### src/rtl/imm_ext_pkg.sv
// Shared mode encodings for the immediate-extension stage and its decoder.
package imm_ext_pkg;

  typedef enum logic [1:0] {
    MODE_SIGN   = 2'd0,
    MODE_ZERO   = 2'd1,
    MODE_UPPER  = 2'd2,
    MODE_BRANCH = 2'd3
  } imm_mode_t;

endpackage

### src/rtl/imm_ext_pipe_if.sv
// Handshake bundle between instruction decode (master) and the extension stage (slave).
import imm_ext_pkg::*;

interface imm_ext_pipe_if #(
  parameter int unsigned IN_W  = 16,
  parameter int unsigned OUT_W = 32
);
  logic             flush;
  logic             in_valid;
  logic             in_ready;
  logic [IN_W-1:0]  imm_in;
  imm_mode_t        mode;
  logic             out_valid;
  logic             out_ready;
  logic [OUT_W-1:0] imm_out;
  imm_mode_t        out_mode;

  modport master (
    output flush, in_valid, imm_in, mode, out_ready,
    input  in_ready, out_valid, imm_out, out_mode
  );

  modport slave (
    input  flush, in_valid, imm_in, mode, out_ready,
    output in_ready, out_valid, imm_out, out_mode
  );
endinterface

### src/rtl/imm_ext_core.sv
// Combinational immediate extender: (imm, mode) -> full-width operand.
import imm_ext_pkg::*;

module imm_ext_core #(
  parameter int unsigned IN_W     = 16,
  parameter int unsigned OUT_W    = 32,
  parameter int unsigned BR_SHIFT = 2
) (
  input  logic [IN_W-1:0]  imm,
  input  imm_mode_t        mode,
  output logic [OUT_W-1:0] ext
);

  if (OUT_W < IN_W + BR_SHIFT) begin : g_param_check
    $error("imm_ext_core: OUT_W must be >= IN_W + BR_SHIFT");
  end

  logic [OUT_W-1:0] sext;
  logic [OUT_W-1:0] zext;

  // Size casts avoid a zero-width replication when OUT_W == IN_W.
  assign sext = OUT_W'($signed(imm));
  assign zext = OUT_W'(imm);

  always_comb begin
    ext = '0;
    unique case (mode)
      MODE_SIGN:   ext = sext;
      MODE_ZERO:   ext = zext;
      MODE_UPPER:  ext = zext << (OUT_W - IN_W);
      MODE_BRANCH: ext = sext << BR_SHIFT;
      default:     ext = '0;
    endcase
  end

endmodule

### src/rtl/imm_ext_pipe.sv
// Registered immediate-extension stage with a 2-entry skid buffer on the output.
import imm_ext_pkg::*;

module imm_ext_pipe #(
  parameter int unsigned IN_W     = 16,
  parameter int unsigned OUT_W    = 32,
  parameter int unsigned BR_SHIFT = 2
) (
  input  logic          clk,
  input  logic          rst,
  imm_ext_pipe_if.slave bus
);

  logic [OUT_W-1:0] ext;
  logic [OUT_W-1:0] main_data;
  logic [OUT_W-1:0] skid_data;
  imm_mode_t        main_mode;
  imm_mode_t        skid_mode;
  logic             main_valid;
  logic             skid_valid;
  logic             accept;
  logic             drain;

  imm_ext_core #(
    .IN_W    (IN_W),
    .OUT_W   (OUT_W),
    .BR_SHIFT(BR_SHIFT)
  ) u_core (
    .imm (bus.imm_in),
    .mode(bus.mode),
    .ext (ext)
  );

  assign accept = bus.in_valid && bus.in_ready;
  assign drain  = main_valid && bus.out_ready;

  // in_ready only reflects skid occupancy, so it never waits on out_ready.
  assign bus.in_ready  = !skid_valid && !rst;
  assign bus.out_valid = main_valid;
  assign bus.imm_out   = main_data;
  assign bus.out_mode  = main_mode;

  always_ff @(posedge clk or posedge rst) begin
    if (rst) begin
      main_valid <= 1'b0;
      skid_valid <= 1'b0;
      main_data  <= '0;
      skid_data  <= '0;
      main_mode  <= MODE_SIGN;
      skid_mode  <= MODE_SIGN;
    end else if (bus.flush) begin
      main_valid <= 1'b0;
      skid_valid <= 1'b0;
    end else if (drain || !main_valid) begin
      // Main is free this edge: skid has priority (no accept possible while it is full).
      if (skid_valid) begin
        main_data  <= skid_data;
        main_mode  <= skid_mode;
        main_valid <= 1'b1;
        skid_valid <= 1'b0;
      end else if (accept) begin
        main_data  <= ext;
        main_mode  <= bus.mode;
        main_valid <= 1'b1;
      end else begin
        main_valid <= 1'b0;
      end
    end else if (accept) begin
      skid_data  <= ext;
      skid_mode  <= bus.mode;
      skid_valid <= 1'b1;
    end
  end

endmodule
### src/flat_wrapper.sv
// flat-port wrapper written by rule: the top's interface ports become plain ports
module imm_ext_pipe_flat 
#(
  parameter int unsigned IN_W     = 16,
  parameter int unsigned OUT_W    = 32,
  parameter int unsigned BR_SHIFT = 2
)
  (clk, rst, bus_flush, bus_in_valid, bus_imm_in, bus_mode, bus_out_ready, bus_in_ready, bus_out_valid, bus_imm_out, bus_out_mode);
  imm_ext_pipe_if #(.IN_W(IN_W), .OUT_W(OUT_W)) bus_i ();
  input  logic clk;
  input  logic rst;
  input wire logic [$bits(bus_i.flush)-1:0] bus_flush;
  input wire logic [$bits(bus_i.in_valid)-1:0] bus_in_valid;
  input wire logic [$bits(bus_i.imm_in)-1:0] bus_imm_in;
  input wire logic [$bits(bus_i.mode)-1:0] bus_mode;
  input wire logic [$bits(bus_i.out_ready)-1:0] bus_out_ready;
  output wire logic [$bits(bus_i.in_ready)-1:0] bus_in_ready;
  output wire logic [$bits(bus_i.out_valid)-1:0] bus_out_valid;
  output wire logic [$bits(bus_i.imm_out)-1:0] bus_imm_out;
  output wire logic [$bits(bus_i.out_mode)-1:0] bus_out_mode;
  assign bus_i.flush = bus_flush;
  assign bus_i.in_valid = bus_in_valid;
  assign bus_i.imm_in = bus_imm_in;
  assign bus_i.mode = bus_mode;
  assign bus_i.out_ready = bus_out_ready;
  assign bus_in_ready = bus_i.in_ready;
  assign bus_out_valid = bus_i.out_valid;
  assign bus_imm_out = bus_i.imm_out;
  assign bus_out_mode = bus_i.out_mode;
  imm_ext_pipe #(.IN_W(IN_W), .OUT_W(OUT_W), .BR_SHIFT(BR_SHIFT)) u_core (.clk(clk), .rst(rst), .bus(bus_i));
endmodule
### config.mk
export PLATFORM = ihp-sg13g2
export DESIGN_NAME = imm_ext_pipe_flat
export DESIGN_NICKNAME = d
export VERILOG_FILES = /design/src/rtl/imm_ext_pkg.sv /design/src/rtl/imm_ext_pipe_if.sv /design/src/rtl/imm_ext_core.sv /design/src/rtl/imm_ext_pipe.sv /design/src/flat_wrapper.sv
export SDC_FILE = /design/constraint.sdc
export NUM_CORES = 1
export LEC_CHECK = 0
export BUFFER_PORTS_ARGS = -buffer_cell sg13g2_buf_2
export CAP_MARGIN = 20
export CORE_MARGIN = 25
export CORE_UTILIZATION = 33
export CTS_CLUSTER_SIZE = 6
export DETAILED_ROUTE_END_ITERATION = 6
export GPL_ROUTABILITY_DRIVEN = 0
export MAX_ROUTING_LAYER = Metal4
export PLACE_DENSITY = 0.65
export SLEW_MARGIN = 20
export SYNTH_ARGS = -nofsm -noshare
export SYNTH_HDL_FRONTEND = slang
export SYNTH_SLANG_ARGS = --single-unit
### constraint.sdc
create_clock -name clk -period 1.8 [get_ports clk]
set_input_delay 0.36 -clock clk [delete_from_list [all_inputs] [get_ports clk]]
set_output_delay 0.36 -clock clk [all_outputs]
set_load 0.02 [all_outputs]
==> flow_summary.ini, run 1 <==
[synth]
yosysWarnings = 1
ys_types = 21
synthesis.nets = 390
seq_area_frac_synth = 0.538
syn_inst = 367
ys_ff_latch = 70
avgSynthCellArea_sq_um = 17.4
netlist_area_sq_um = 6370

[floorplan]
die_h_microns = 189
die_area_sq_um = 35700
die_x_microns = 189
rows = 36
initial_core_util = 0.339
core_area_sq_um = 18800
taps = 0
io_pins = 59

[worst_setup_path]
crit_chain = inv_2 > a221oi_1 > buf_1 > buf_1 > o21ai_1 > o21ai_1
ff2ff_path_depth = 6
arrival_ns = 1.40
crit_path_end_kind = flop
worstReg2RegStart = u_core.skid_valid
critPathRequiredTime_ns = 2.00
crit_type = flop to flop
max_stage_delay_ns = 0.23
start_kind = flop
reg2reg_to = u_core.bus.imm_out[17]
crit_fanout = 8
crit_slowest_cell = dfrbpq_1
rrSetupSlack_ns = 0.60

[cells_and_area]
fin_util = 0.389
final_nets = 493
drive_above_1_share = 0.172
final_cells = 478
n_antenna_cell = 0
area_growth_pct = 14.8

[grt]
grt_start_max_net_pins = 17
track_usage = 0.0680
grt_pass1_wl_mm = 19.7
grt.overflow.total = 0
grt_pass1_vias = 3034
antenna_found_initial = 0

[clocking]
hold_buffers = 0
clk_latency_ns = 0.33
clk_pin_slew_ns = 0.03
htree_levels = 4
cts.repair.resized = 0
cts-root-buf = buf_4
cts_tree = built
cts_num_sinks = 70
clockBufferDepth = 2
cts_setup_buffers = 0
cts_buffers = 17

[detailed_routing]
wl_per_cell_microns = 26.4
avgViaCountPerCell = 6.01
drt_iter0_markers = 130
wl_metal2_mm = 6.24
routed_wl_mm = 12.6
drtPass1Iterations = 4
drc = 0
wl_metal4_microns = 102
wl_metal3_mm = 6.30
route.vias.total = 2871
final_antenna_net_count = 0

[hold_path]
min_path_cells = 2
hold_path.class = input pin to flop
min-delay-start = bus_flush
holdPathEnd = u_core.bus.out_valid

[run_status]
status = complete, but fails checks
violations = fanout limit

[timing]
fin_setup_tns_ns = 0
skew_ns = 0.00360
slew_viol_final = 0
max_slew_margin = 0.905
min_period_ns = 1.20
drv_fanout = 1
fmax_mhz = 832
final-hold-violation-count = 0
rsz0062_at_grt = false
post-route-period-util = 0.667
setup_viol = 0
worstMarginPinSlew_ns = 0.238
worst_slack_ns = 0.599

[placement]
placed_cells = 451
dp_hpwl_mm = 10.3
io_buffers = 58
pre_cts_slack_ns = 0.349

[pwr]
peakVddDrop_uv = 6390
total_power_uw = 4170
leakage_uw = 0.754
p_per_area_nw_per_um2 = 570

[job]
maxCapViolCount = 0
[cell usage in the layout, fill, tap and decap left out]
| master | count |
|---|---|
| a21oi_1 | 44 |
| a221oi_1 | 2 |
| a22oi_1 | 12 |
| and2_1 | 3 |
| buf_1 | 53 |
| buf_2 | 62 |
| buf_4 | 2 |
| buf_8 | 16 |
| dfrbpq_1 | 70 |
| inv_1 | 29 |
| inv_2 | 1 |
| mux2_1 | 20 |
| nand2_1 | 27 |
| nand2b_1 | 31 |
| nand2b_2 | 1 |
| nand3_1 | 1 |
| nor2_1 | 15 |
| nor2b_1 | 1 |
| nor3_1 | 29 |
| o21ai_1 | 58 |
| or4_1 | 1 |
[layer usage]
metal | global-route usage | share of wire | up-vias
Metal3 | 0.0876 | 0.50 | 29
Metal2 | 0.111 | 0.49 | 1310
Metal4 | 0 | 0.0081 | 0
Metal1 | - | - | 1532
Metal5 | - | 0 | -
[sequential cells by signal, indices dropped and copies added, names as in the netlist]
signal                count
u_core.bus.out_mode       2
u_core.skid_valid         1
u_core.skid_data         32
u_core.bus.imm_out       32
u_core.bus.out_valid      1
u_core.skid_mode          2
[report_power, final]
part	switching, uW	total [uW]	internal (uW)
sequential	87.8	2530	2450
clock	427	1110	686
combinational	298	526	228
total	812	4170	3360
[worst max-delay path by stage]
stage                                  end  cells past startpoint               from
floorplan            u_core.bus.imm_out[0]                      1                rst
detailed placement  u_core.bus.imm_out[18]                      7                rst
CTS                 u_core.bus.imm_out[17]                      6  u_core.skid_valid
global route        u_core.bus.imm_out[17]                      6  u_core.skid_valid
finish              u_core.bus.imm_out[17]                      6  u_core.skid_valid
global placement    u_core.bus.imm_out[17]                      7                rst
[critical path: cells and delay by family (launching register included)]
kind / cells / cell delay, ns
buf+inv: 3 / 0.46
compound gates: 3 / 0.38
flops: 1 / 0.23
[Yosys cell counts]
cell / number / area share
o21ai_1: 58 / 0.083
mux2_1: 20 / 0.057
a21oi_1: 44 / 0.063
nand2b_2: 1 / 0.0023
nor2_1: 15 / 0.017
buf_2: 6 / 0.0085
buf_8: 9 / 0.033
nor3_1: 29 / 0.041
a221oi_1: 2 / 0.0046
inv_2: 1 / 0.0011
buf_1: 7 / 0.0080
nand3_1: 1 / 0.0014
nor2b_1: 1 / 0.0014
nand2b_1: 31 / 0.044
inv_1: 19 / 0.016
a22oi_1: 12 / 0.020
dfrbpq_1: 70 / 0.54
and2_1: 3 / 0.0043
nand2_1: 27 / 0.031
or4_1: 1 / 0.0023
buf_4: 10 / 0.023
[per-stage QoR]
step	hold WS, ns	instance area, sq um
floorplan	0.262	6370
global placement	0.272	6870
detailed placement	0.276	6870
CTS	0.148	7320
global route	0.141	7320
finish	0.163	7320
[cell type report]
class	instances	area, sq um
Clock buffer	17	392
Clock inverter	10	54.4
Fill cell	1199	11500
Inverter	20	111
Multi-Input combinational cell	245	2370
Sequential cell	70	3430
Timing Repair Buffer	116	962
[cell families (layout without fill, tap and decap cells)]
| logic type | count (synthesis) | count (layout) | synth area share |
|---|---|---|---|
| simple gates | 109 | 109 | 0.145 |
| compound gates | 116 | 116 | 0.170 |
| buf+inv | 52 | 163 | 0.0900 |
| flops | 70 | 70 | 0.538 |
| mux | 20 | 20 | 0.0569 |
No activity file was read; power rests on OpenSTA's default activity.
==> run 2: changes to the inputs <==
- PLACE_DENSITY: 0.65 -> 0.63
- clock period: 1.8 -> 1.2 ns (I/O delays scaled with it)
==> flow_summary.ini, run 2 (synthesis gave the netlist of run 1 again) <==
[run_status]
status = complete, but fails checks
violations = fanout limit

[cells_and_area]
fill_cells = 1169
mostFrequentLayoutCells = buf_2, dfrbpq_1, o21ai_1
final_nets = 502
final_area_sq_um = 7590
n_antenna_cell = 0
drive_above_1_share = 0.220
final_cells = 487
area_growth_pct = 19.1

[floorplan]
die_area_sq_um = 35700
die_h_microns = 189
taps = 0
rows = 36
initial_core_util = 0.339
die_x_microns = 189
io_pins = 59
core_area_sq_um = 18800

[detailed_routing]
routed_wl_mm = 12.9
final_antenna_net_count = 0
drc = 0
avgViaCountPerCell = 5.91
drtPass1Iterations = 4
drt_iter0_markers = 117
wl_per_cell_microns = 26.4
route.vias.total = 2880

[job]
maxCapViolCount = 0

[worst_setup_path]
crit_path_end_kind = flop
crit_chain = inv_2 > a221oi_1 > buf_2 > buf_2 > buf_1 > o21ai_1 > o21ai_1
start_kind = flop
arrival_ns = 1.29
crit_fanout = 8
crit_type = flop to flop
crit_slowest_cell = dfrbpq_2
max_stage_delay_ns = 0.21
critPathRequiredTime_ns = 1.41

[clocking]
clockBufferDepth = 2
cts_tree = built
hold_buffers = 0
cts-root-buf = buf_4
clk_pin_slew_ns = 0.03
htree_levels = 4
cts_buffers = 17
cts_num_sinks = 70
clk_latency_ns = 0.34

[pwr]
power.switching_uw = 1230
clkPwrFrac = 0.266
cellInternalPower_uw = 5070
peakVddDrop_uv = 9100
leakage_uw = 0.749
p_per_area_nw_per_um2 = 829
combPwrFrac = 0.130
p_seq_frac = 0.604
p_sw_frac = 0.195

[timing]
drv_fanout = 1
final-hold-violation-count = 0
fin_setup_tns_ns = 0
worstMarginPinSlew_ns = 0.217
fmax_mhz = 925
post-route-period-util = 0.901
min_period_ns = 1.08
max_slew_margin = 0.913
setup_viol = 0
slew_viol_final = 0
skew_ns = 0.00343
rsz0062_at_grt = false

[grt]
antenna_found_initial = 0
grt_pass1_wl_mm = 19.9
grt.overflow.total = 0
grt_pass1_vias = 3094
track_usage = 0.0690
grt_start_max_net_pins = 17

[hold_path]
hold_path.class = input pin to flop

[placement]
dp_hpwl_mm = 10.4
io_buffers = 58
placed_cells = 459
dpl_cell_area_sq_um = 7130
run 2: cell type report:
| cell class | count | area (sq um) | area share |
|---|---|---|---|
| flip-flops and latches | 70 | 3430 | 0.452 |
| multi-input cells | 245 | 2370 | 0.312 |
| repair buffers | 125 | 1230 | 0.162 |
| clock buffers | 17 | 392 | 0.0516 |
| inverters | 20 | 112 | 0.0148 |
| clock inverters | 10 | 54.4 | 0.00717 |
run 2: timing repair:
action	in CTS	in global routing
setup endpoints to repair	0	14
setup buffers	0	1
gates resized for setup	0	1
run 2: worst paths after layout:
check / startpoint / endpoint / slack [ns] / cells after the start
setup / recovery: u_core.skid_valid / u_core.bus.imm_out[21] / 0.12 / 7
hold / removal: bus_flush / u_core.bus.out_valid / 0.05 / 2
setup reg to reg: u_core.skid_valid / u_core.bus.imm_out[21] / 0.12 / 7
hold reg to reg: u_core.skid_data[0] / u_core.skid_data[0] / 0.28 / 2
max in group asynchronous: rst / u_core.skid_data[6] / 0.62 / 5
min in group asynchronous: rst / u_core.skid_valid / 0.23 / 3
run 2: metrics by stage:
| stage | hold slack [ns] | util | setup WS [ns] | power, uW |
|---|---|---|---|---|
| 4_1_cts | 0.0317 | 0.403 | 0.00309 | 6360 |
| 6_report | 0.0514 | 0.403 | 0.119 | 6290 |
| 2_1_floorplan | 0.262 | - | 0.145 | 4300 |
| 3_3_place_gp | 0.271 | 0.379 | -0.00209 | 4660 |
| 3_5_place_dp | 0.276 | 0.379 | -0.0671 | 4670 |
| 5_1_grt | 0.0346 | 0.403 | 0.0402 | 6560 |
run 2: power by group through the flow:
stage / logic [uW] / clock network (uW) / registers [uW]
final: 818 / 1670 / 3800
after detailed placement: 837 / 0 / 3830
after floorplan: 366 / 0 / 3940
after CTS: 839 / 1710 / 3810
after global routing: 913 / 1810 / 3840
after global placement: 830 / 0 / 3830
run 2: critical path, delay by kind of cell, from the launching register on:
| family | cells | cell delay, ns |
|---|---|---|
| buf+inv | 4 | 0.45 |
| compound gates | 3 | 0.28 |
| flops | 1 | 0.21 |
run 2: metal layers:
layer / up-vias / track usage / wire length [microns]
Metal1: 1547 / - / -
Metal2: 1303 / 0.119 / 6630
Metal3: 30 / 0.0839 / 6050
Metal4: 0 / 0 / 187
Metal5: - / - / 0
==> run 3: changes to the inputs <==
- CORE_MARGIN: 25 -> 20
- MAX_ROUTING_LAYER: Metal4 -> not set
==> flow_summary.ini, run 3 (synthesis gave the netlist of run 1 again) <==
[run_status]
status = complete, but fails checks
violations = fanout limit

[timing]
max_slew_margin = 0.918
skew_ns = 0.00980
final-hold-violation-count = 0
drv_fanout = 1
min_period_ns = 1.09
fmax_mhz = 913
worst_slack_ns = 0.105
worstMarginPinSlew_ns = 0.206
setup_viol = 0
slew_viol_final = 0
post-route-period-util = 0.912
fin_setup_tns_ns = 0
rsz0062_at_grt = false

[cells_and_area]
final_nets = 511
mostFrequentLayoutCells = dfrbpq_1, buf_2, o21ai_1
fill_cells = 1135
final_common_cell = dfrbpq_1
area_growth_pct = 26.1
n_antenna_cell = 0
drive_above_1_share = 0.212

[job]
maxCapViolCount = 0

[worst_setup_path]
critPathRequiredTime_ns = 1.37
crit_path_end_kind = flop
start_kind = flop
crit_type = flop to flop
crit_fanout = 8
arrival_ns = 1.27

[clocking]
hold_buffers = 0
cts_setup_buffers = 0
clk_pin_slew_ns = 0.03
cts_buffers = 17
cts_num_sinks = 70
cts-root-buf = buf_8
cts_tree = built
cts.repair.resized = 0
clk_latency_ns = 0.30
clockBufferDepth = 2
htree_levels = 4

[grt]
grt.overflow.total = 0
grt_pass1_vias = 3221
antenna_found_initial = 0
grt_start_max_net_pins = 17
track_usage = 0.0583
grt_pass1_wl_mm = 20.6

[pwr]
p_per_area_nw_per_um2 = 932
peakVddDrop_uv = 21200
leakage_uw = 0.739

[floorplan]
initial_core_util = 0.338
taps = 0
die_h_microns = 179
rows = 36
io_pins = 59
die_area_sq_um = 32000
core_area_sq_um = 18900
die_x_microns = 179

[detailed_routing]
drc = 0
avgViaCountPerCell = 6.08
final_antenna_net_count = 0
wl_per_cell_microns = 26.4
drt_iter0_markers = 96
drtPass1Iterations = 4
routed_wl_mm = 13.1
route.vias.total = 3017

[placement]
pre_cts_slack_ns = -0.0160
dp_hpwl_mm = 10.5
io_buffers = 58

[hold_path]
hold_path.class = input pin to flop
run 3: final cells by class:
class | instances | area (sq um) | share of cell area
Clock inverter | 10 | 54.4 | 0.00677
Sequential cell | 70 | 3430 | 0.427
Multi-Input combinational cell | 245 | 2370 | 0.295
Timing Repair Buffer | 134 | 1320 | 0.164
Inverter | 20 | 112 | 0.0140
Clock buffer | 17 | 749 | 0.0932
run 3: final timing paths:
check                      cells past startpoint           startpoint                     to  slack [ns]
max                                            5    u_core.skid_valid  u_core.bus.imm_out[3]        0.11
max reg2reg                                    5    u_core.skid_valid  u_core.bus.imm_out[3]        0.11
min                                            2            bus_flush   u_core.bus.out_valid        0.08
max in group asynchronous                      5                  rst  u_core.bus.imm_out[8]        0.58
min reg2reg                                    2  u_core.skid_data[0]    u_core.skid_data[0]        0.28
min in group asynchronous                      3                  rst   u_core.bus.out_valid        0.26
run 3: stage by stage:
stage | utilization | hold slack, ns | cell area [sq um] | cells | power (uW)
2_1_floorplan | - | 0.262 | 6380 | 367 | 4300
3_3_place_gp | 0.383 | 0.271 | 7230 | 469 | 4660
3_5_place_dp | 0.383 | 0.277 | 7230 | 469 | 4680
4_1_cts | 0.426 | 0.0739 | 8040 | 496 | 7560
5_1_grt | 0.426 | 0.0645 | 8040 | 496 | 7760
6_report | 0.426 | 0.0848 | 8040 | 496 | 7490
run 3: where the power goes:
part           total, uW  internal (uW)  switching (uW)
Clock               2850           2020             833
Combinational        826            371             456
Sequential          3810           3670             137
run 3: per-layer routing:
metal / vias to the layer above / track usage / share of wire / wire length, microns
Metal5: - / 0 / 0 / 0
Metal4: 0 / 0.000286 / 0.021 / 281
Metal3: 41 / 0.0974 / 0.48 / 6220
Metal2: 1409 / 0.140 / 0.50 / 6580
Metal1: 1567 / - / - / -
run 3: worst max-delay path, stage by stage (launching register included):
cell	delay [ns]
dfrbpq_1	0.21
inv_2	0.08
a221oi_1	0.20
buf_4	0.19
buf_1	0.12
mux2_1	0.17
